===== config.mk =====
export PLATFORM = ihp-sg13g2
export DESIGN_NAME = program_counter_ext
export DESIGN_NICKNAME = d
export VERILOG_FILES = /design/src/rtl/cpu_pkg.sv /design/src/rtl/pc_lane_adder.sv /design/src/rtl/program_counter_ext.sv
export SDC_FILE = /design/constraint.sdc
export NUM_CORES = 1
export LEC_CHECK = 0
export ABC_CLOCK_PERIOD_IN_PS = 2000
export BUFFER_PORTS_ARGS = -buffer_cell sg13g2_buf_2
export CAP_MARGIN = 20
export CORE_UTILIZATION = 29
export DETAILED_ROUTE_END_ITERATION = 12
export SLEW_MARGIN = 5
export SYNTH_ARGS = -nofsm -noshare
export SYNTH_HDL_FRONTEND = slang
export SYNTH_SLANG_ARGS = --single-unit

===== constraint.sdc =====
create_clock -name clk -period 2 [get_ports clk]
set_clock_uncertainty 0.2 [all_clocks]
set_input_delay 0.2 -clock clk [delete_from_list [all_inputs] [get_ports clk]]
set_output_delay 0.2 -clock clk [all_outputs]
set_load 0.02 [all_outputs]

===== src/rtl/cpu_pkg.sv =====
// cpu_pkg: shared types and default constants for the 6502 datapath blocks.
//   pc_state_t      - program counter sequencing state (RUN / FIX)
//   fix_dir_t       - page fix-up direction produced by the lane adder
//   PC_RESET_VECTOR - default PC after reset
//   PC_LANE_W       - default lane (byte) width, also the branch offset width
package cpu_pkg;

  typedef enum logic {
    RUN = 1'b0,
    FIX = 1'b1
  } pc_state_t;

  typedef enum logic [1:0] {
    FIX_NONE = 2'b00,
    FIX_INC  = 2'b01,
    FIX_DEC  = 2'b10
  } fix_dir_t;

  localparam logic [15:0] PC_RESET_VECTOR = 16'hFFFC;
  localparam int          PC_LANE_W       = 8;

endpackage


===== src/rtl/pc_lane_adder.sv =====
// pc_lane_adder: adds a signed LANE_W-bit offset to the lowest PC lane and
// reports whether the upper lanes need a +1 / -1 fix-up (page crossing).
//   lane_in  - current lowest lane of the PC
//   offset   - signed two's-complement branch offset
//   sum      - new lowest lane (modulo 2^LANE_W)
//   fix_dir  - FIX_NONE, FIX_INC (carry with offset >= 0) or
//              FIX_DEC (no carry with offset < 0)
module pc_lane_adder
  import cpu_pkg::*;
#(
  parameter int LANE_W = PC_LANE_W
) (
  input  logic [LANE_W-1:0] lane_in,
  input  logic [LANE_W-1:0] offset,
  output logic [LANE_W-1:0] sum,
  output fix_dir_t          fix_dir
);

  logic [LANE_W:0] wide_sum_s;
  logic            carry_s;
  logic            offset_neg_s;

  // Unsigned add with carry out; the offset sign decides how the carry reads.
  always_comb begin
    wide_sum_s   = {1'b0, lane_in} + {1'b0, offset};
    carry_s      = wide_sum_s[LANE_W];
    offset_neg_s = offset[LANE_W-1];
    sum          = wide_sum_s[LANE_W-1:0];
    // A negative offset is added as 2^LANE_W - |offset|, so a borrow shows
    // up as the absence of carry.
    if (!offset_neg_s && carry_s) begin
      fix_dir = FIX_INC;
    end else if (offset_neg_s && !carry_s) begin
      fix_dir = FIX_DEC;
    end else begin
      fix_dir = FIX_NONE;
    end
  end

endmodule


===== src/rtl/program_counter_ext.sv =====
// program_counter_ext: parametrised lane-split program counter.
//   clk, reset_n - rising-edge clock, asynchronous active-low reset
//   pc_in        - parallel load data
//   lane_load    - per-lane load mask (bit k loads lane k of pc_in)
//   inc_enable   - increment PC by one
//   branch       - start a relative branch by the signed offset
//   offset       - signed branch offset (LANE_W bits)
//   pc_out       - current PC (registered)
//   busy         - high during the page-fix cycle of a crossing branch
//   page_cross   - high during the page-fix cycle of a crossing branch
// ADDR_W must be a multiple of LANE_W and at least 2*LANE_W.
module program_counter_ext
  import cpu_pkg::*;
#(
  parameter int                 ADDR_W      = 16,
  parameter int                 LANE_W      = PC_LANE_W,
  parameter logic [ADDR_W-1:0]  RESET_VALUE = ADDR_W'(PC_RESET_VECTOR),
  localparam int                LANES       = ADDR_W / LANE_W
) (
  input  logic              clk,
  input  logic              reset_n,
  input  logic [ADDR_W-1:0] pc_in,
  input  logic [LANES-1:0]  lane_load,
  input  logic              inc_enable,
  input  logic              branch,
  input  logic [LANE_W-1:0] offset,
  output logic [ADDR_W-1:0] pc_out,
  output logic              busy,
  output logic              page_cross
);

  localparam int UPPER_W = ADDR_W - LANE_W;

  pc_state_t         state_q, state_d;
  logic [ADDR_W-1:0] pc_q, pc_d;
  logic              dir_dec_q, dir_dec_d;
  logic              busy_q, busy_d;
  logic              page_cross_q, page_cross_d;

  logic [LANE_W-1:0] lane_sum_s;
  fix_dir_t          fix_dir_s;
  logic              load_any_s;
  logic [UPPER_W-1:0] upper_s;

  // Replace the masked lanes of cur with the matching lanes of din.
  function automatic logic [ADDR_W-1:0] apply_lane_load(
    input logic [ADDR_W-1:0] cur,
    input logic [ADDR_W-1:0] din,
    input logic [LANES-1:0]  mask
  );
    logic [ADDR_W-1:0] res;
    res = cur;
    for (int k = 0; k < LANES; k++) begin
      if (mask[k]) begin
        res[k*LANE_W +: LANE_W] = din[k*LANE_W +: LANE_W];
      end else begin
        res[k*LANE_W +: LANE_W] = cur[k*LANE_W +: LANE_W];
      end
    end
    return res;
  endfunction

  pc_lane_adder #(
    .LANE_W (LANE_W)
  ) u_lane_adder (
    .lane_in (pc_q[LANE_W-1:0]),
    .offset  (offset),
    .sum     (lane_sum_s),
    .fix_dir (fix_dir_s)
  );

  assign load_any_s = (lane_load != {LANES{1'b0}});
  assign upper_s    = pc_q[ADDR_W-1:LANE_W];

  // State and datapath registers.
  always_ff @(posedge clk or negedge reset_n) begin
    if (!reset_n) begin
      state_q      <= RUN;
      pc_q         <= RESET_VALUE;
      dir_dec_q    <= 1'b0;
      busy_q       <= 1'b0;
      page_cross_q <= 1'b0;
    end else begin
      state_q      <= state_d;
      pc_q         <= pc_d;
      dir_dec_q    <= dir_dec_d;
      busy_q       <= busy_d;
      page_cross_q <= page_cross_d;
    end
  end

  // Next-state logic: only a page-crossing branch (without a load) enters FIX.
  always_comb begin
    state_d = state_q;
    case (state_q)
      RUN: begin
        if (load_any_s) begin
          state_d = RUN;
        end else if (branch && (fix_dir_s != FIX_NONE)) begin
          state_d = FIX;
        end else begin
          state_d = RUN;
        end
      end
      FIX:     state_d = RUN;
      default: state_d = RUN;
    endcase
  end

  // Datapath next values and flags, prioritised load > branch > inc > hold.
  always_comb begin
    pc_d         = pc_q;
    dir_dec_d    = dir_dec_q;
    busy_d       = 1'b0;
    page_cross_d = 1'b0;
    case (state_q)
      RUN: begin
        if (load_any_s) begin
          pc_d = apply_lane_load(pc_q, pc_in, lane_load);
        end else if (branch) begin
          pc_d[LANE_W-1:0] = lane_sum_s;
          if (fix_dir_s != FIX_NONE) begin
            dir_dec_d    = (fix_dir_s == FIX_DEC);
            busy_d       = 1'b1;
            page_cross_d = 1'b1;
          end else begin
            dir_dec_d = dir_dec_q;
          end
        end else if (inc_enable) begin
          pc_d = pc_q + ADDR_W'(1);
        end else begin
          pc_d = pc_q;
        end
      end
      FIX: begin
        // A load abandons the pending fix; branch/inc are ignored here.
        if (load_any_s) begin
          pc_d = apply_lane_load(pc_q, pc_in, lane_load);
        end else if (dir_dec_q) begin
          pc_d[ADDR_W-1:LANE_W] = upper_s - UPPER_W'(1);
        end else begin
          pc_d[ADDR_W-1:LANE_W] = upper_s + UPPER_W'(1);
        end
      end
      default: begin
        pc_d = pc_q;
      end
    endcase
  end

  assign pc_out     = pc_q;
  assign busy       = busy_q;
  assign page_cross = page_cross_q;

endmodule

==> results of run 1 <==
## worst max-delay path, delay by kind of cell, from the launching register on
| family | cells | cell delay [ns] |
|---|---|---|
| DFF | 1 | 0.26 |
| and+or+nand+nor | 4 | 0.95 |
| AOI/OAI and AO/OA | 2 | 0.18 |
## worst min-delay path by stage
stage	start	to	slack [ns]	cells after the start
floorplan	reset_n	dir_dec_q	0.1	0
global placement	pc_out[15]	pc_out[15]	0.13	1
detailed placement	pc_out[15]	pc_out[15]	0.14	1
CTS	pc_in[0]	pc_out[0]	0.008	3
global route	pc_in[0]	pc_out[0]	0.02	3
finish	pc_in[0]	pc_out[0]	0.01	3
## metal layers
layer	vias up	track usage (%)	part of all wire, %
Metal5	-	0	0
Metal4	0	0.261	4.9
Metal3	80	8.82	44
Metal2	1093	14.7	51
Metal1	1208	-	-
## layout by cell type (no fill, tap or decap), drive strengths merged, types with 6 or more instances in the layout
| master | instances |
|---|---|
| a21oi | 22 |
| a221oi | 13 |
| a22oi | 12 |
| and2 | 8 |
| buf | 78 |
| dfrbpq | 18 |
| inv | 28 |
| mux2 | 8 |
| nand2 | 25 |
| nand2b | 7 |
| nand3 | 9 |
| nor2 | 23 |
| nor2b | 6 |
| nor3 | 24 |
| nor4 | 9 |
| o21ai | 36 |
| xnor2 | 8 |
## state kept, by name, indices dropped and copies added, names as in the netlist
signal      count
dir_dec_q       1
page_cross      1
pc_out         16
## metrics by stage
step           power (mW)  worst slack, ns  hold slack [ns]  cells  utilization, %
2_1_floorplan       0.873            0.428           0.0970    296               -
3_3_place_gp         1.00            0.384            0.132    350            34.5
3_5_place_dp         1.01            0.344            0.135    350            34.5
4_1_cts              1.19            0.330          0.00767    359            35.5
5_1_grt              1.26            0.195           0.0197    359            35.5
6_report             1.19            0.301          0.00957    359            35.5
## power groups by stage
| stage | clock (mW) | combinational [mW] | sequential, mW |
|---|---|---|---|
| detailed placement | 0 | 0.428 | 0.578 |
| global placement | 0 | 0.423 | 0.578 |
| floorplan | 0 | 0.312 | 0.561 |
| global route | 0.199 | 0.483 | 0.580 |
| finish | 0.182 | 0.434 | 0.574 |
| CTS | 0.184 | 0.433 | 0.573 |
## kinds of logic after synthesis
kind of cell,Yosys count,synth area share [%]
flops,18,24.8
simple gates,129,33.4
mux,8,4.14
xor+xnor,8,3.27
buf+inv,45,8.74
compound gates,88,25.6
## final cells by class
type,count,area (µm²),area share [%]
inverter,26,154,3.74
clock inverter,2,10.9,0.264
sequential,18,882,21.4
timing repair buffer,75,648,15.7
clock buffer,5,72.6,1.76
multi-input combinational,233,2360,57.2
==> results.toml, run 1 <==
[yosys]
ys_seq_area_share_pct = 24.8
netlist_area_um2 = 3550
yosysMostFrequentCell = "o21ai_1"
netlist_top_cells_area = "dfrbpq_1 25%, o21ai_1 9.2%, nor3_1 6.1%"
yosysTopAreaCell = "dfrbpq_1"
yosys_warnings = 1
ys_seq_elements = 18
synth_top_area_share_pct = 24.8
synth_flop_cell = "dfrbpq_1"
syn_area_per_cell_um2 = 12.0
yosys.cell_types.count = 31
synth_common_cells = "36 x o21ai_1, 25 x inv_1, 25 x nand2_1, 24 x nor3_1, 23 x nor2_1"
syn_nets = 326
netlist_instances = 296

[worst_setup_path]
slowest_delay_ns = 0.29
ff2ff_setup_slack_ns = 0.30
arrival_ns = 1.57
crit_start = "pc_out[0]"
cp.required_ns = 1.88
cp_max_fo = 8
endpoint = "pc_out[15]"
critPathKind = "reg2reg"
r2r_start = "pc_out[0]"
r2r-end = "pc_out[15]"
critPathSlowestCell = "or4_1"
endpoint_kind = "register"
worstRegToRegCells = 6
crit_chain = "nand3b_1 -> or4_1 -> nor4_2 -> and2_1 -> o21ai_1 -> a21o_1"
cp-start-kind = "register"

[drt]
drt_wl_total_um = 8930
drtIter0Drc = 111
drt-metal2-wl_um = 4530
wl_metal3_um = 3960
wl_per_cell_um = 24.9
antenna_left = 0
via_count = 2381
vias_per_cell = 6.63
firstDrtPassIters = 4
dr_wl_metal4_um = 434
drc = 0

[clock_tree]
clk_latency_ns = 0.19
clock_sinks = 18
numCtsBuffers = 5
postCtsSetupBuffers = 0
cts.path.max_buffers = 2
cts_resized = 0
cts_hold_buf = 2
h-tree-depth = 2
cts_tree = "built"
clk_pin_slew_worst_paths_ns = 0.04
clock-root-buffer = "buf_4"

[cells_and_area]
fill_cells = 784
drive_gt1_share_pct = 15.9
final_area_um2 = 4130
nets = 389
diodes = 0
syn2layout_area_growth_pct = 16.2

[power_and_ir_drop]
intPower_uw = 809
peakVddDrop_mv = 3.21
power_frac_comb_pct = 36.5
p_switching_uw = 380
power-per-cell-area_nw_per_um2 = 288
power_leakage_nw = 482
swShare_pct = 32.0
pwr-share-seq_pct = 48.2
power_frac_clock_pct = 15.3

[timing]
rsz0062_at_grt = "no"
drv_fanout = 0
setup_viol = 0
tightest_slew_ns = 0.396
fin_crit_sh_pct = 85.0
slew_headroom_pct = 84.2
final_max_slew_viol_count = 0
setup_tns_ns = 0
fin_crit_ns = 1.70
hold_viol = 0
fmax_mhz = 589

[floorplanning]
core_area_um2 = 11600
die_x_um = 146
die_h_um = 146
die_area_um2 = 21200
rows = 28
tap-cell-count = 0
start_util_pct = 30.5
ioPinCount = 48

[global_routing]
first_global_vias = 2315
grt.total_usage_pct = 5.75
grt_antenna_before_repair = 0
overflow = 0
grt_max_degree = 9
grt_pass1_wl_um = 14500

[min_path]
hp-class = "in2reg"

[run]
max-cap-violations = 0

[placed_design]
placed_area_um2 = 4010
port_buffers = 47
dp_hpwl_um = 7380
gp_congestion = 0.505

[status]
outcome = "finished clean"
No activity file was read; power rests on OpenSTA's default activity.
==> inputs of run 2 (changes only) <==
Settings changed: ABC_AREA set to 1, ABC_CLOCK_PERIOD_IN_PS 2000 to 1600.
Clock period 2 ns to 1.6 ns, I/O delays scaled along.
==> run 2 against run 1 <==
The flow now finishes with violations (negative setup slack); register-to-register slack got worse by 0.41 ns; utilization increased by 5.2 points; via count decreased by 10%; fmax decreased by 0.55%; sequential share of layout area increased by 0.27 points; hold slack improved by 0.0036 ns; synthesized cell count decreased by 8.4%; first-iteration DRC count increased by 31%; sequential power increased by 31%; sequential cell count unchanged.
==> results.toml, run 2 <==
[cells_and_area]
finalNonFillerCells = 378
diodes = 0
largest_reg_flops = 16
utilization_pct = 40.6
nets = 407
fill_cells = 684
drive_gt1_share_pct = 23.3
syn2layout_area_growth_pct = 32.7
layout_common_cells = "53 x buf_1, 50 x buf_2, 48 x nand2_1, 31 x inv_1, 31 x a21oi_1"
layout_commonest_cell = "buf_1"

[global_routing]
overflow = 0
first_global_vias = 2077
grt_antenna_before_repair = 0
grt_max_degree = 9
grt.total_usage_pct = 5.69
grt_pass1_wl_um = 12500

[worst_setup_path]
critPathKind = "reg2reg"
endpoint_kind = "register"
arrival_ns = 1.58
crit_chain = "inv_8 -> nand3_1 -> nor2_2 -> nand2_2 -> nor2_2 -> nand2_2 -> nor2_2 -> nand2_2 -> nor2_2 -> nand3_1 -> nor2_2 -> nand3_1 -> xnor2_1 -> nand2_1 -> nand2_1 -> nand2_1"
slowest_delay_ns = 0.21
r2r-end = "pc_out[15]"
cp.required_ns = 1.48
r2r_start = "pc_out[2]"
critical_path.most_common_cell = "nor2_2"
ff2ff_setup_slack_ns = -0.11
critPathSlowestCell = "dfrbpq_2"
critPathBufInv = 1
cp-start-kind = "register"
cp_max_fo = 2
critPathTopFamily = "simple AND/OR/NAND/NOR gates"
worstRegToRegCells = 16

[min_path]
hp-class = "in2reg"
worstHoldStart = "pc_in[0]"
worstHoldPathCells = 3
hold_path_end = "pc_out[0]"

[floorplanning]
start_util_pct = 30.6
die_h_um = 138
tap-cell-count = 0
core_area_um2 = 10100
rows = 26
die_area_um2 = 19100
ioPinCount = 48
die_x_um = 138

[clock_tree]
cts.path.max_buffers = 2
clock-root-buffer = "buf_4"
clock_sinks = 18
cts_tree = "built"
numCtsBuffers = 5
clk_latency_ns = 0.19
clk_pin_slew_worst_paths_ns = 0.04
h-tree-depth = 2

[placed_design]
port_buffers = 47
place_inst = 358
pre_cts_slack_ns = -0.0719
gp_congestion = 0.485
dp_hpwl_um = 6340

[power_and_ir_drop]
power-per-cell-area_nw_per_um2 = 421
power_leakage_nw = 389
peakVddDrop_mv = 3.25

[timing]
fin_crit_ns = 1.71
tightest_slew_ns = 0.387
hold_viol = 0
fmax_mhz = 585
final_max_slew_viol_count = 0
drv_fanout = 0
rsz0062_at_grt = "yes"
setup_tns_ns = -0.333
fin_ws_ns = -0.109
fin_crit_sh_pct = 107
slew_headroom_pct = 84.6
setup_viol = 8

[drt]
drtIter0Drc = 145
vias_per_cell = 5.65
antenna_left = 0
firstDrtPassIters = 4
drt_wl_total_um = 8100
via_count = 2136
drc = 0
wl_per_cell_um = 21.4

[yosys]
ys_seq_area_share_pct = 28.5
yosys.cell_types.count = 23
yosysMostFrequentCell = "nand2_1"
netlist_area_um2 = 3090
netlist_instances = 271
ys_seq_elements = 18
yosys_warnings = 1
syn_nets = 301
synth_flop_cell = "dfrbpq_1"
synth_top_area_share_pct = 28.5
yosysTopAreaCell = "dfrbpq_1"
synth_common_cells = "59 x nand2_1, 32 x a21oi_1, 30 x inv_1, 23 x nor2_1, 22 x o21ai_1"
syn_area_per_cell_um2 = 11.4
netlist_top_cells_area = "dfrbpq_1 29%, nand2_1 14%, a21oi_1 9.4%"

[status]
outcome = "complete, but fails checks"
violations = "negative setup slack"

[run]
max-cap-violations = 0
## run 2: cell types whose count changed after synthesis, moves of 7 or more
cell      before  now
buf_1         15    7
xnor2_1        8   15
o21ai_1       36   22
nand4_1        0    7
nand3_1        9   19
nor4_1         8    0
nand2_1       25   59
mux2_1         7    0
a221oi_1      13    3
nor3_1        24    2
a21oi_1       22   32
## run 2: how the worst max path moves through the flow
stage | startpoint | to | depth (start not counted)
3_5_place_dp | pc_out[2] | pc_out[15] | 16
2_1_floorplan | pc_out[1] | pc_out[15] | 15
4_1_cts | pc_out[2] | pc_out[15] | 16
3_3_place_gp | pc_out[2] | pc_out[15] | 16
6_report | pc_out[2] | pc_out[15] | 16
5_1_grt | pc_out[2] | pc_out[15] | 16
## run 2: power by group
part           switching (mW)  internal, mW
registers              0.0573         0.697
clock network           0.122         0.126
logic                   0.424         0.297
## run 2: routing by layer
layer	global-route usage (%)	wire [µm]	share of wire, %	vias up
Metal4	0.146	364	4.5	0
Metal1	-	-	-	1128
Metal3	8.41	3240	40	71
Metal2	15.1	4500	56	937
Metal5	0	0	0	-
## run 2: through the flow
stage	hold WS [ns]	instance area, µm²	total power [mW]
2_1_floorplan	0.0570	3100	1.18
3_3_place_gp	0.107	3800	1.40
3_5_place_dp	0.118	3800	1.42
4_1_cts	0.00528	4020	1.68
5_1_grt	0.0156	4100	1.84
6_report	0.0131	4100	1.72
## run 2: worst reg2reg max path, stage delays in order (launching register included)
cell,delay (ns)
dfrbpq_2,0.21
inv_8,0.03
nand3_1,0.11
nor2_2,0.10
nand2_2,0.06
nor2_2,0.07
nand2_2,0.06
nor2_2,0.08
nand2_2,0.07
nor2_2,0.06
nand3_1,0.10
nor2_2,0.08
nand3_1,0.11
xnor2_1,0.12
nand2_1,0.04
nand2_1,0.05
nand2_1,0.03
## run 2: logic make-up after synthesis
kind of cell	Yosys count	synth area share, %
buf+inv	42	8.99
flops	18	28.5
simple gates	124	32.5
xor+xnor	18	8.46
compound gates	69	21.5
## run 2: what timing repair did
| item | 4_1_cts | 5_1_grt |
|---|---|---|
| pin swaps | 2 | 7 |
| gates resized for setup | 3 | 20 |
| hold buffers | 3 | 0 |
| endpoints found under the hold margin | 5 | 0 |
| setup buffers | 10 | 4 |
| endpoints found under the setup margin | 6 | 12 |
## run 2: final cells by class
cell class / instances / area [µm²] / share of cell area [%]
clock buffers: 6 / 79.8 / 1.95
clock inverters: 2 / 10.9 / 0.265
inverters: 34 / 205 / 5.00
multi-input cells: 211 / 1990 / 48.5
flip-flops and latches: 18 / 887 / 21.6
repair buffers: 107 / 927 / 22.6
==> inputs of run 3 (changes only) <==
Settings changed: ABC_CLOCK_PERIOD_IN_PS 1600 to 1500.
Clock period 1.6 ns to 1.5 ns, I/O delays scaled along.
==> run 3 against run 2 <==
The run still ends with negative setup slack unresolved; worst setup slack got worse by 0.10 ns; total power rose by 6.7%; via count is 1.8% higher; cell count increased by 5.8%; register-to-register slack lost 0.10 ns; design area is 3.9% higher; die area unchanged; hold slack got worse by 0.0070 ns; global-route usage grew 0.13 points; critical endpoint is now pc_out[14].
==> results.toml, run 3 (synthesis gave the netlist of run 2 again) <==
[status]
violations = "negative setup slack"
outcome = "complete, but fails checks"

[placed_design]
gp_congestion = 0.471
dp_hpwl_um = 6430
place_inst = 372
pre_cts_slack_ns = -0.193
port_buffers = 47

[timing]
rsz0062_at_grt = "yes"
drv_fanout = 0
fin_crit_ns = 1.71
fin_crit_sh_pct = 114
final_max_slew_viol_count = 0
fin_hold_ws_ns = 0.00610
tightest_slew_ns = 0.292
setup_tns_ns = -1.03
setup_viol = 9
slew_headroom_pct = 88.3
hold_viol = 0
fin_ws_ns = -0.210
fmax_mhz = 585

[power_and_ir_drop]
power-per-cell-area_nw_per_um2 = 432
p_switching_uw = 638
power_frac_clock_pct = 13.6
swShare_pct = 34.7
power_frac_comb_pct = 43.0
power_leakage_nw = 379
peakVddDrop_mv = 3.40
pwr-share-seq_pct = 43.4
intPower_mw = 1.20

[cells_and_area]
layout_commonest_cell = "buf_1"
diodes = 0
drive_gt1_share_pct = 22.5
largest_reg_flops = 16
nets = 430
fill_cells = 681
utilization_pct = 42.2
layout_common_cells = "73 x buf_1, 52 x buf_2, 46 x nand2_1, 31 x inv_1, 31 x a21oi_1"
finalNonFillerCells = 400
syn2layout_area_growth_pct = 37.9

[clock_tree]
numCtsBuffers = 5
clock-root-buffer = "buf_4"
clk_latency_ns = 0.19
cts_tree = "built"
h-tree-depth = 2
cts.path.max_buffers = 2
clock_sinks = 18
clk_pin_slew_worst_paths_ns = 0.05

[worst_setup_path]
r2r-end = "pc_out[14]"
r2r_start = "pc_out[2]"
endpoint_kind = "register"
critPathKind = "reg2reg"
ff2ff_setup_slack_ns = -0.21
cp-start-kind = "register"
cp.required_ns = 1.38
arrival_ns = 1.59
worstRegToRegCells = 16
cp_max_fo = 2

[global_routing]
grt_max_degree = 9
grt.total_usage_pct = 5.82
grt_antenna_before_repair = 0
gr-usage-metal2_pct = 15.2
use_metal4_pct = 0.438
gr-usage-metal3_pct = 8.54
first_global_vias = 2140
overflow = 0
grt_pass1_wl_um = 12800
busiest_layer = "Metal2"

[floorplanning]
core_area_um2 = 10100
rows = 26
ioPinCount = 48
die_area_um2 = 19100
die_x_um = 138
start_util_pct = 30.6
tap-cell-count = 0
die_h_um = 138

[drt]
drtIter0Drc = 134
drc = 0
antenna_left = 0
via_count = 2175
vias_per_cell = 5.44
firstDrtPassIters = 4
wl_per_cell_um = 19.9
drt_wl_total_um = 7950

[min_path]
worstHoldPathCells = 4
hold_path_end = "pc_out[8]"
hp-class = "in2reg"
worstHoldStart = "pc_in[8]"

[run]
max-cap-violations = 0
[run 3: final cells by class]
cell class / instances / area (µm²) / share of cell area, %
multi-input cells: 211 / 1990 / 46.8
inverters: 34 / 205 / 4.81
repair buffers: 130 / 1090 / 25.6
flip-flops and latches: 18 / 887 / 20.8
clock buffers: 5 / 72.6 / 1.70
clock inverters: 2 / 10.9 / 0.256
[run 3: repair_timing]
action,CTS,global route
pin swaps,4,10
hold buffers,3,1
setup endpoints to repair,10,14
hold endpoints to repair,6,1
resized for setup,11,7
setup buffers,22,6
[run 3: how the worst max path moves through the flow]
stage	startpoint	end
6_report	pc_out[2]	pc_out[14]
5_1_grt	pc_out[2]	pc_out[13]
4_1_cts	pc_out[2]	pc_out[15]
3_5_place_dp	pc_out[2]	pc_out[15]
3_3_place_gp	pc_out[2]	pc_out[15]
2_1_floorplan	pc_out[1]	pc_out[15]
[run 3: layer usage]
layer   vias to the layer above  wire length [µm]
Metal4                        0               255
Metal3                       41              3240
Metal1                     1181                 -
Metal5                        -                 0
Metal2                      953              4460
[run 3: power groups by stage]
| stage | registers (mW) | clock network, mW | logic (mW) |
|---|---|---|---|
| 5_1_grt | 0.807 | 0.275 | 0.883 |
| 3_5_place_dp | 0.805 | 0 | 0.752 |
| 2_1_floorplan | 0.803 | 0 | 0.461 |
| 6_report | 0.798 | 0.251 | 0.791 |
| 3_3_place_gp | 0.803 | 0 | 0.739 |
| 4_1_cts | 0.798 | 0.253 | 0.791 |
[run 3: per-stage QoR]
stage	total power [mW]	cell area [µm²]
after global placement	1.54	3930
final	1.84	4260
after detailed placement	1.56	3930
after floorplan	1.26	3110
after CTS	1.84	4260
after global routing	1.96	4260
[run 3: worst max-delay path: stages (launching register included)]
cell	delay (ns)
dfrbpq_2	0.21
inv_8	0.03
nand3_1	0.11
nor2_2	0.10
nand2_2	0.07
nor2_2	0.07
nand2_2	0.07
nor2_2	0.08
nand2_2	0.06
nor2_2	0.06
nand3_1	0.12
nor2_2	0.09
nand3_1	0.11
buf_1	0.10
nand3_1	0.04
nand3_1	0.07
nand2_1	0.04
